--- src/rtl/demux_pkg.sv ---
// Shared constants and types for the 1-to-8 serial demultiplexer.
package demux_pkg;

  localparam int unsigned DEMUX_WIDTH = 8;
  localparam int unsigned DEMUX_SEL_W = 3;

  typedef logic [DEMUX_SEL_W-1:0] demux_sel_t;

endpackage

--- src/rtl/demux8_lane_ctr.sv ---
// Lane select / phase counter for demux8_deser: wraps after the last phase, flushes on clr.
// With DEMUX8_PARITY_EN the top passes LAST=WIDTH so one extra parity phase exists.
module demux8_lane_ctr
  import demux_pkg::*;
#(
  parameter int unsigned WIDTH = DEMUX_WIDTH,
  parameter int unsigned SEL_W = $clog2(WIDTH),
  parameter int unsigned LAST  = WIDTH - 1
) (
  input  logic             i_clk,
  input  logic             i_rst_n,
  input  logic             i_clr,
  input  logic             i_take,
  output logic [SEL_W-1:0] o_s,
  output logic             o_par_ph,
  output logic             o_last,
  output logic             o_done
);

  localparam logic [SEL_W:0]   LastPh = (SEL_W + 1)'(LAST);
  localparam logic [SEL_W-1:0] SelMax = SEL_W'(WIDTH - 1);
  localparam logic [SEL_W:0]   PhOne  = (SEL_W + 1)'(1);

  logic [SEL_W:0] r_phase;
  logic [SEL_W:0] w_phase_d;

  assign o_last   = (r_phase == LastPh);
  assign o_done   = i_take & o_last;
  // Phase WIDTH (MSB set) only exists in the parity build; s saturates there.
  assign o_par_ph = r_phase[SEL_W];
  assign o_s      = r_phase[SEL_W] ? SelMax : r_phase[SEL_W-1:0];

  always_comb begin
    w_phase_d = r_phase;
    if (i_clr) begin
      w_phase_d = '0;
    end else if (i_take) begin
      w_phase_d = o_last ? '0 : r_phase + PhOne;
    end
  end

  always_ff @(posedge i_clk) begin
    if (!i_rst_n) begin
      r_phase <= '0;
    end else begin
      r_phase <= w_phase_d;
    end
  end

endmodule

--- src/rtl/demux8_deser.sv ---
// Serial-to-parallel 1-to-8 demultiplexer with valid/ready on both sides.
// Optional DEMUX8_PARITY_EN adds a trailing parity bit per word and the y_perr output.
module demux8_deser
  import demux_pkg::*;
#(
  parameter int unsigned WIDTH = DEMUX_WIDTH,
  parameter int unsigned SEL_W = $clog2(WIDTH)
) (
  input  logic             clk,
  input  logic             rst_n,
  input  logic             din,
  input  logic             din_valid,
  output logic             din_ready,
  input  logic             clr,
  output logic [SEL_W-1:0] s,
  output logic [WIDTH-1:0] y,
  input  logic             y_ready,
`ifdef DEMUX8_PARITY_EN
  output logic             y_perr,
`endif
  output logic             y_valid
);

`ifdef DEMUX8_PARITY_EN
  localparam int unsigned LastPhase = WIDTH;
`else
  localparam int unsigned LastPhase = WIDTH - 1;
`endif

  logic             w_take;
  logic             w_done;
  logic             w_last;
  logic             w_par_ph;
  logic [SEL_W-1:0] w_s;

  logic [WIDTH-1:0] r_asm;
  logic [WIDTH-1:0] w_asm_d;
  logic [WIDTH-1:0] r_y;
  logic [WIDTH-1:0] w_y_d;
  logic             r_y_valid;
  logic             w_y_valid_d;
  logic             r_y_perr;
  logic             w_y_perr_d;

  // Stall only the completing bit; earlier bits of the next word may queue up in r_asm.
  assign din_ready = !(w_last && r_y_valid && !y_ready);
  assign w_take    = din_valid & din_ready & ~clr;

  demux8_lane_ctr #(
    .WIDTH (WIDTH),
    .SEL_W (SEL_W),
    .LAST  (LastPhase)
  ) u_lane_ctr (
    .i_clk    (clk),
    .i_rst_n  (rst_n),
    .i_clr    (clr),
    .i_take   (w_take),
    .o_s      (w_s),
    .o_par_ph (w_par_ph),
    .o_last   (w_last),
    .o_done   (w_done)
  );

  always_comb begin
    w_asm_d     = r_asm;
    w_y_d       = r_y;
    w_y_valid_d = r_y_valid;
    w_y_perr_d  = r_y_perr;

    if (clr) begin
      w_asm_d = '0;
    end else if (w_take && !w_par_ph) begin
      w_asm_d[w_s] = din;
    end

    if (r_y_valid && y_ready) begin
      w_y_valid_d = 1'b0;
    end

    if (w_done) begin
      w_y_valid_d = 1'b1;
`ifdef DEMUX8_PARITY_EN
      w_y_d      = r_asm;
      w_y_perr_d = ^{r_asm, din};
`else
      w_y_d      = {din, r_asm[WIDTH-2:0]};
      w_y_perr_d = 1'b0;
`endif
    end
  end

  always_ff @(posedge clk) begin
    if (!rst_n) begin
      r_asm     <= '0;
      r_y       <= '0;
      r_y_valid <= 1'b0;
      r_y_perr  <= 1'b0;
    end else begin
      r_asm     <= w_asm_d;
      r_y       <= w_y_d;
      r_y_valid <= w_y_valid_d;
      r_y_perr  <= w_y_perr_d;
    end
  end

  assign s       = w_s;
  assign y       = r_y;
  assign y_valid = r_y_valid;
`ifdef DEMUX8_PARITY_EN
  assign y_perr  = r_y_perr;
`else
  logic w_unused_perr;
  assign w_unused_perr = r_y_perr;
`endif

endmodule

--- config.mk ---
export PLATFORM = ihp-sg13g2
export DESIGN_NAME = demux8_deser
export DESIGN_NICKNAME = d
export VERILOG_FILES = /design/src/rtl/demux_pkg.sv /design/src/rtl/demux8_lane_ctr.sv /design/src/rtl/demux8_deser.sv
export SDC_FILE = /design/constraint.sdc
export NUM_CORES = 1
export LEC_CHECK = 0
export ABC_AREA = 0
export BUFFER_PORTS_ARGS = -buffer_cell sg13g2_buf_2
export CORE_AREA = 22 22 85 88
export CTS_CLUSTER_SIZE = 8
export DETAILED_ROUTE_END_ITERATION = 12
export DIE_AREA = 0 0 107 110
export HOLD_SLACK_MARGIN = 0.12
export PLACE_DENSITY_LB_ADDON = 0.25
export SETUP_SLACK_MARGIN = 0.05
export SYNTH_ARGS = -nofsm -noshare
export SYNTH_HDL_FRONTEND = slang
export SYNTH_SLANG_ARGS = --single-unit
--- constraint.sdc ---
create_clock -name clk -period 2.4 [get_ports clk]
set_input_delay 0.12 -clock clk [delete_from_list [all_inputs] [get_ports clk]]
set_output_delay 0.12 -clock clk [all_outputs]
set_load 0.02 [all_outputs]
==> results_dict.tcl, run 1 <==
set metrics [dict create \
    status "finished, final reports clean" \
    yosys-top-cells-count "dfrbpq_1 (20), nand2_1 (16), nand3_1 (13), o21ai_1 (13), nor2b_1 (7)" \
    syn_area_sq_um 1810 \
    core_sq_um 4040 \
    holdWs_ns 0.158 \
    dieArea_sq_um 11800 \
    hold_viol 0 \
    synthMuxAreaShare_pct 0 \
    cp_common_cell "buf_1" \
    setup_tns_ns 0 \
    grt_busiest_layer "Metal2" \
    cts.clk_slew.worst_paths_ns 0.05 \
    grt_pass1_vias 865 \
    max_slew_margin_pct 91.3 \
    worstPathCellList "buf_1, nand2_2, nor4_2, buf_1, nand3_1, o21ai_1" \
    clkSinkCount 20 \
    fin_total_pwr_uw 577 \
    fp-row-count 17 \
    fin_cells 149 \
    min_period_ns 1.13 \
    dr.pass1.iters 3 \
    end_kind "flip-flop" \
    multi_input_area_sq_um 717 \
    cts_buffers 5 \
    placed_area_sq_um 2060 \
    clkLatencyLatePin_ns 0.19 \
    max_freq_ghz 0.885 \
    grt_pass1_wl_um 5000 \
    drv_fanout 0 \
    hold_path_class "primary input to flip-flop" \
    seq_area_frac_synth_pct 54.2 \
    crit_fanout 8 \
    yosys.area_share.simple_pct 29.8 \
    nWellTaps 0 \
    power_density_nw_per_um2 272 \
    fin_nets 157 \
    cts_resized 0 \
    setup_viol 0 \
    dp_cells 143 \
    yosys.area.top_type "dfrbpq_1" \
    drive_gt1_share_pct 20.1 \
    antenna_cells 0 \
    yosysTopAreaCellShare_pct 54.2 \
    vias 806 \
    first_iter_violations 69 \
    io_buffers 18 \
    grt-ovfl-total 0 \
    synth-seq-cells 20 \
    fin_skew_ns 0.000356 \
    cpMaxStageDelayCell "buf_1" \
    synth_warnings 1 \
    maxCapViolations 0 \
    p_leak_nw 126 \
    grt_usage_pct 3.97 \
    worst_pin_slew_ns 0.219 \
    design_area_sq_um 2120 \
    viasPerCell 5.41 \
    tritoncts "done" \
    slew_viol_final 0 \
    clk_path_buf_depth 2 \
    syn_area_per_cell_sq_um 17.1 \
    critPathKind "flip-flop to flip-flop" \
    postSynthCellCount 106 \
    ioPinCount 19 \
    drcViolationCount 0 \
    metal2_usage_pct 9.89 \
    grtUsagemetal3_pct 6.37 \
    drt-total-wl_um 2980 \
    finalCritPeriodShare_pct 47.1 \
    yosysMostFrequentCell "dfrbpq_1" \
    ys_types 22 \
    rsz0062_at_grt "false" \
    synth_comb_area_leader "simple AND/OR/NAND/NOR gates" \
    dp_hpwl_um 2360 \
    fillCellCount 242 \
    antenna_found_initial 0 \
    syn2layout_area_growth_pct 17.3 \
    place_congestion 0.496 \
    startpoint_type "flip-flop" \
    crit_required_ns 2.47 \
    antenna_left 0 \
    ctsHtreeMaxLevel 2 \
    wl_per_cell_um 20.0 \
    synthXorXnorAreaFrac_pct 0 \
    start_util_pct 44.8 \
    crit_arrival_ns 1.20 \
    cpLargestDelayFamily "simple AND/OR/NAND/NOR gates" \
    die_w_um 107 \
    cts-root-buf "buf_2" \
    grtUsagemetal4_pct 0 \
    synthFlopType "dfrbpq_1" \
    ir_worst_vdd_mv 2.39 \
    cpPeakStageDelay_ns 0.21 \
    regArea_sq_um 980 \
    synth_compound_area_share_pct 9.83 \
    synthTopCellsByArea "dfrbpq_1 (54%), nand3_1 (6.5%), o21ai_1 (6.5%)" \
    die_h_um 110 \
    grt_start_max_net_pins 9 \
    critPathBufInv 2 \
]
## routing by layer
metal,routed length (um),part of all wire [%]
Metal2,1630,55
Metal3,1320,44
Metal4,31,1.0
Metal5,0,0
## layout make-up
class                           instances  share of cell area [%]
Sequential cell                        20                    46.2
Multi-Input combinational cell         77                    33.8
Inverter                                2                   0.513
Clock buffer                            5                    2.14
Timing Repair Buffer                   25                    10.5
Tie cell                               20                    6.84
## what timing repair did
action / in CTS / in global routing
hold buffers: 1 / 0
setup buffers: 0 / 0
hold endpoints to repair: 1 / 0
## kinds of logic (layout without fill, tap and decap cells)
logic type,count (synthesis),count (layout)
simple gates,58,58
other cells,1,20
compound gates,19,19
buf+inv,8,32
flops,20,20
## worst min-delay path: stages
cell and delay [ns]:
buf_2 0.10, nand3_1 0.05, o21ai_1 0.04
## layout by cell type (no fill, tap or decap), types with 4 or more instances in the layout
| cell type | instances |
|---|---|
| nand2b_1 | 4 |
| nand3_1 | 13 |
| nor4_1 | 4 |
| buf_1 | 6 |
| tiehi | 20 |
| nor3_1 | 4 |
| nor2b_1 | 7 |
| a21oi_1 | 5 |
| o21ai_1 | 13 |
| buf_2 | 23 |
| nand2_1 | 16 |
| dfrbpq_1 | 20 |
## where the power goes
part           switching, mW  internal, mW  total [mW]
Sequential          0.000382         0.449       0.450
Clock                 0.0649        0.0414       0.106
Combinational         0.0139       0.00737      0.0213
Total                 0.0792         0.498       0.577
## registers in the layout (all words and copies together) (netlist names)
signal / count
y_valid: 1
u_lane_ctr.r_phase: 4
r_asm: 7
y: 8
## worst paths after layout
path	startpoint	end	slack, ns	cells past startpoint
worst max register to register	u_lane_ctr.r_phase[0]$_SDFFE_PP0P_	y[2]$_SDFFE_PN0P_	1.27	6
worst min register to register	r_asm[1]$_SDFFE_PP0P_	y[1]$_SDFFE_PN0P_	0.29	2
worst max-delay path	u_lane_ctr.r_phase[0]$_SDFFE_PP0P_	y[2]$_SDFFE_PN0P_	1.27	6
worst min-delay path	din	r_asm[2]$_SDFFE_PP0P_	0.16	3
## metrics by stage
step	utilization [%]	setup slack, ns
floorplan	-	1.34
global placement	51.0	1.35
detailed placement	51.0	1.30
CTS	52.5	1.28
global route	52.5	1.15
finish	52.5	1.27
(Power assumes the default switching activity.)
==> inputs of run 2 (changes only) <==
clock period = 1.1 ns   (was 2.4 ns; I/O delays follow)
==> results_dict.tcl, run 2 (synthesis gave the netlist of run 1 again) <==
set metrics [dict create \
    end_kind "flip-flop" \
    fin_skew_ns 0.00355 \
    max_freq_ghz 1.00 \
    start_util_pct 44.8 \
    power_density_nw_per_um2 563 \
    io_buffers 18 \
    placed_area_sq_um 2100 \
    max_slew_margin_pct 91.6 \
    nWellTaps 0 \
    ir_worst_vdd_mv 6.64 \
    startpoint_type "flip-flop" \
    status "finished, final reports clean" \
    antenna_found_initial 0 \
    dr.pass1.iters 3 \
    cts_buffers 5 \
    fp-row-count 17 \
    drcViolationCount 0 \
    final_common_cell "buf_2" \
    clk_path_buf_depth 2 \
    finalCritPeriodShare_pct 90.6 \
    rsz0062_at_grt "true" \
    cpPeakStageDelay_ns 0.25 \
    place_congestion 0.495 \
    cts-root-buf "buf_2" \
    grt_start_max_net_pins 9 \
    vias 839 \
    cpMaxStageDelayCell "dfrbpq_1" \
    hold_path_class "primary input to flip-flop" \
    crit_arrival_ns 1.06 \
    p_leak_nw 114 \
    maxCapViolations 0 \
    grt_pass1_wl_um 5130 \
    core_sq_um 4040 \
    dp_hpwl_um 2520 \
    fin_total_pwr_mw 1.27 \
    design_area_sq_um 2250 \
    min_period_ns 0.996 \
    clkLatencyLatePin_ns 0.19 \
    syn2layout_area_growth_pct 24.6 \
    ioPinCount 19 \
    crit_fanout 5 \
    slew_viol_final 0 \
    crit_required_ns 1.17 \
    viasPerCell 5.28 \
    cpLargestDelayFamily "simple AND/OR/NAND/NOR gates" \
    drv_fanout 0 \
    dieArea_sq_um 11800 \
    critPathBufInv 2 \
    die_w_um 107 \
    antenna_cells 0 \
    cts.clk_slew.worst_paths_ns 0.06 \
    hold_viol 0 \
    grt-ovfl-total 0 \
    fin_cells 159 \
    die_h_um 110 \
    drt-total-wl_um 3170 \
    drive_gt1_share_pct 22.6 \
    wl_per_cell_um 20.0 \
    fin_nets 167 \
    dp_cells 149 \
    first_iter_violations 55 \
    tritoncts "done" \
    clkSinkCount 20 \
    antenna_left 0 \
    worst_pin_slew_ns 0.211 \
    fillCellCount 253 \
    grt_pass1_vias 854 \
    worstPathCellList "buf_1, inv_1, nor4_1, nand3_1, o21ai_1" \
    final_cell_mix "buf_2 (25), dfrbpq_1 (20), tiehi (20)" \
    ctsHtreeMaxLevel 2 \
    setup_tns_ns 0 \
    grt_usage_pct 4.12 \
    largest_reg_flops 8 \
    setup_viol 0 \
    critPathKind "flip-flop to flip-flop" \
]
[run 2: cell types whose count changed in the layout (fill, tap and decap cells not counted)]
cell           change
nor4_1             -2
buf_1              +5
nor4_2             +2
dlygate4sd3_1      +3
nor2b_1            -2
buf_2              +2
nor2b_2            +2
[run 2: path summary, 6_finish.rpt]
check / start / to / slack, ns / cells past startpoint
worst min-delay path: din_valid / u_lane_ctr.r_phase[1]$_SDFFE_PP0P_ / 0.16 / 3
worst min register to register: r_asm[3]$_SDFFE_PP0P_ / y[3]$_SDFFE_PN0P_ / 0.30 / 2
worst max register to register: u_lane_ctr.r_phase[1]$_SDFFE_PP0P_ / r_asm[2]$_SDFFE_PP0P_ / 0.10 / 5
worst max-delay path: u_lane_ctr.r_phase[1]$_SDFFE_PP0P_ / r_asm[2]$_SDFFE_PP0P_ / 0.10 / 5
[run 2: tightest hold or removal path: stages]
cell      delay [ns]
buf_2           0.06
nand3b_1        0.10
a221oi_1        0.10
[run 2: layout make-up]
class | instances | area, sq um | area share, %
sequential | 20 | 980 | 43.5
multi-input combinational | 77 | 746 | 33.1
inverter | 2 | 10.9 | 0.483
tie | 20 | 145 | 6.44
timing repair buffer | 35 | 327 | 14.5
clock buffer | 5 | 45.4 | 2.01
[run 2: routing by layer]
layer   track usage, %  vias to the layer above  wire (um)
Metal1               -                      467          -
Metal2            10.7                      370       1810
Metal3            6.21                        2       1360
Metal4               0                        0          2
Metal5               0                        -          0
[run 2: what timing repair did]
action,CTS,global route
setup endpoints to repair,0,11
setup buffers,0,1
endpoints found under the hold margin,11,0
resized for setup,0,6
hold buffers,4,0
[run 2: power by group]
part,internal [mW],switching (mW)
combinational,0.0206,0.0310
sequential,0.980,0.00168
clock,0.0904,0.145
total,1.09,0.178
[run 2: per-stage QoR]
step	worst slack, ns	util, %	hold WS [ns]
floorplan	0.0515	-	0.154
global placement	0.156	52.0	0.274
detailed placement	0.115	52.0	0.279
CTS	0.0598	54.8	0.150
global route	0.0450	55.8	0.152
finish	0.104	55.8	0.155
==> inputs of run 3 (changes only) <==
clock period = 1.12 ns   (was 1.1 ns; I/O delays follow)
==> results_dict.tcl, run 3 (synthesis gave the netlist of run 1 again) <==
set metrics [dict create \
    dieArea_sq_um 11800 \
    cts.clk_slew.worst_paths_ns 0.06 \
    crit_arrival_ns 1.10 \
    drive_gt1_share_pct 23.1 \
    cpPeakStageDelay_ns 0.22 \
    dr.pass1.iters 4 \
    cpMaxStageDelayCell "dfrbpq_2" \
    cts-root-buf "buf_2" \
    critPathKind "flip-flop to flip-flop" \
    placed_area_sq_um 2080 \
    min_period_ns 1.03 \
    grt_start_max_net_pins 9 \
    fin_skew_ns 0.00661 \
    core_sq_um 4040 \
    fillCellCount 235 \
    antenna_found_initial 0 \
    grt_usage_pct 4.00 \
    nWellTaps 0 \
    drcViolationCount 0 \
    max_slew_margin_pct 90.6 \
    start_util_pct 44.8 \
    cpLargestDelayFamily "simple AND/OR/NAND/NOR gates" \
    ir_worst_vdd_mv 3.74 \
    grt-ovfl-total 0 \
    crit_fanout 8 \
    setup_viol 0 \
    wl_per_cell_um 19.6 \
    slew_viol_final 0 \
    antenna_left 0 \
    ctsHtreeMaxLevel 2 \
    status "finished, final reports clean" \
    clkSinkCount 20 \
    first_iter_violations 44 \
    viasPerCell 5.28 \
    startpoint_type "flip-flop" \
    worst_pin_slew_ns 0.235 \
    final_cell_mix "buf_2 (25), tiehi (20), dfrbpq_1 (18)" \
    place_congestion 0.500 \
    ioPinCount 19 \
    cts_buffers 5 \
    clkLatencyLatePin_ns 0.19 \
    design_area_sq_um 2200 \
    rsz0062_at_grt "true" \
    drv_fanout 0 \
    finalCritPeriodShare_pct 92.1 \
    max_freq_ghz 0.969 \
    final_common_cell "buf_2" \
    fp-row-count 17 \
    tritoncts "done" \
    clk_path_buf_depth 2 \
    hold_viol 0 \
    p_leak_nw 123 \
    crit_required_ns 1.19 \
    critPathBufInv 1 \
    antenna_cells 0 \
    grt_pass1_vias 849 \
    power_density_nw_per_um2 567 \
    dp_hpwl_um 2360 \
    die_w_um 107 \
    die_h_um 110 \
    fin_nets 164 \
    setup_tns_ns 0 \
    holdWs_ns 0.133 \
    io_buffers 18 \
    grt_pass1_wl_um 4970 \
    end_kind "flip-flop" \
    drt-total-wl_um 3050 \
    syn2layout_area_growth_pct 21.9 \
    worstPathCellList "nand2b_2, nor4_2, buf_2, nand3_1, o21ai_1" \
    hold_path_class "primary input to flip-flop" \
    maxCapViolations 0 \
    largest_reg_flops 8 \
    vias 823 \
]
run 3: changes by cell type in the layout (fill, tap and decap cells not counted):
cell and delta:
dfrbpq_2 +2, nor4_1 +2, nor4_2 -2, dlygate4sd3_1 -1, buf_1 -2, dfrbpq_1 -2
run 3: power by group:
part / internal (mW) / switching [mW]
combinational: 0.0183 / 0.0303
sequential: 0.962 / 0.00101
clock: 0.0888 / 0.148
total: 1.07 / 0.180
run 3: final timing paths:
| path | cells past startpoint | startpoint | slack [ns] | endpoint |
|---|---|---|---|---|
| worst max-delay path | 5 | u_lane_ctr.r_phase[3]$_SDFFE_PP0P_ | 0.09 | y[5]$_SDFFE_PN0P_ |
| worst min-delay path | 4 | clr | 0.13 | r_asm[1]$_SDFFE_PP0P_ |
| worst max register to register | 5 | u_lane_ctr.r_phase[3]$_SDFFE_PP0P_ | 0.09 | y[5]$_SDFFE_PN0P_ |
| worst min register to register | 2 | r_asm[2]$_SDFFE_PP0P_ | 0.30 | y[2]$_SDFFE_PN0P_ |
run 3: per-stage QoR:
step	utilization (%)	total power, mW	instances	setup slack, ns
final	54.6	1.25	156	0.0884
after global routing	54.6	1.29	156	0.0233
after CTS	53.7	1.26	153	0.0535
after detailed placement	51.4	1.02	145	0.0708
after global placement	51.4	1.02	145	0.128
after floorplan	-	1.01	125	0.0551
run 3: final cells by class:
type | count | area (sq um) | share of cell area, %
Clock buffer | 5 | 45.4 | 2.06
Inverter | 2 | 10.9 | 0.494
Multi-Input combinational cell | 77 | 724 | 32.8
Sequential cell | 20 | 983 | 44.6
Tie cell | 20 | 145 | 6.58
Timing Repair Buffer | 32 | 296 | 13.4
run 3: layer usage:
layer   track usage (%)  wire length, um  up-vias
Metal1                -                -      460
Metal5                0                0        -
Metal4                0               25        0
Metal3             6.02             1280        3
Metal2             10.5             1740      360
run 3: worst reg2reg max path, delay by kind of cell (launching register included):
family                 cells  stage delay (ns)
DFF                        1             0.22
buffers and inverters      1             0.17
and+or+nand+nor            3             0.47
AOI/OAI and AO/OA          1             0.05
run 3: repair_timing:
item                                    4_1_cts  5_1_grt
hold buffers                                  3        0
gates resized for setup                       0        5
endpoints found under the setup margin        0       14
endpoints found under the hold margin        11        0
setup buffers                                 0        3
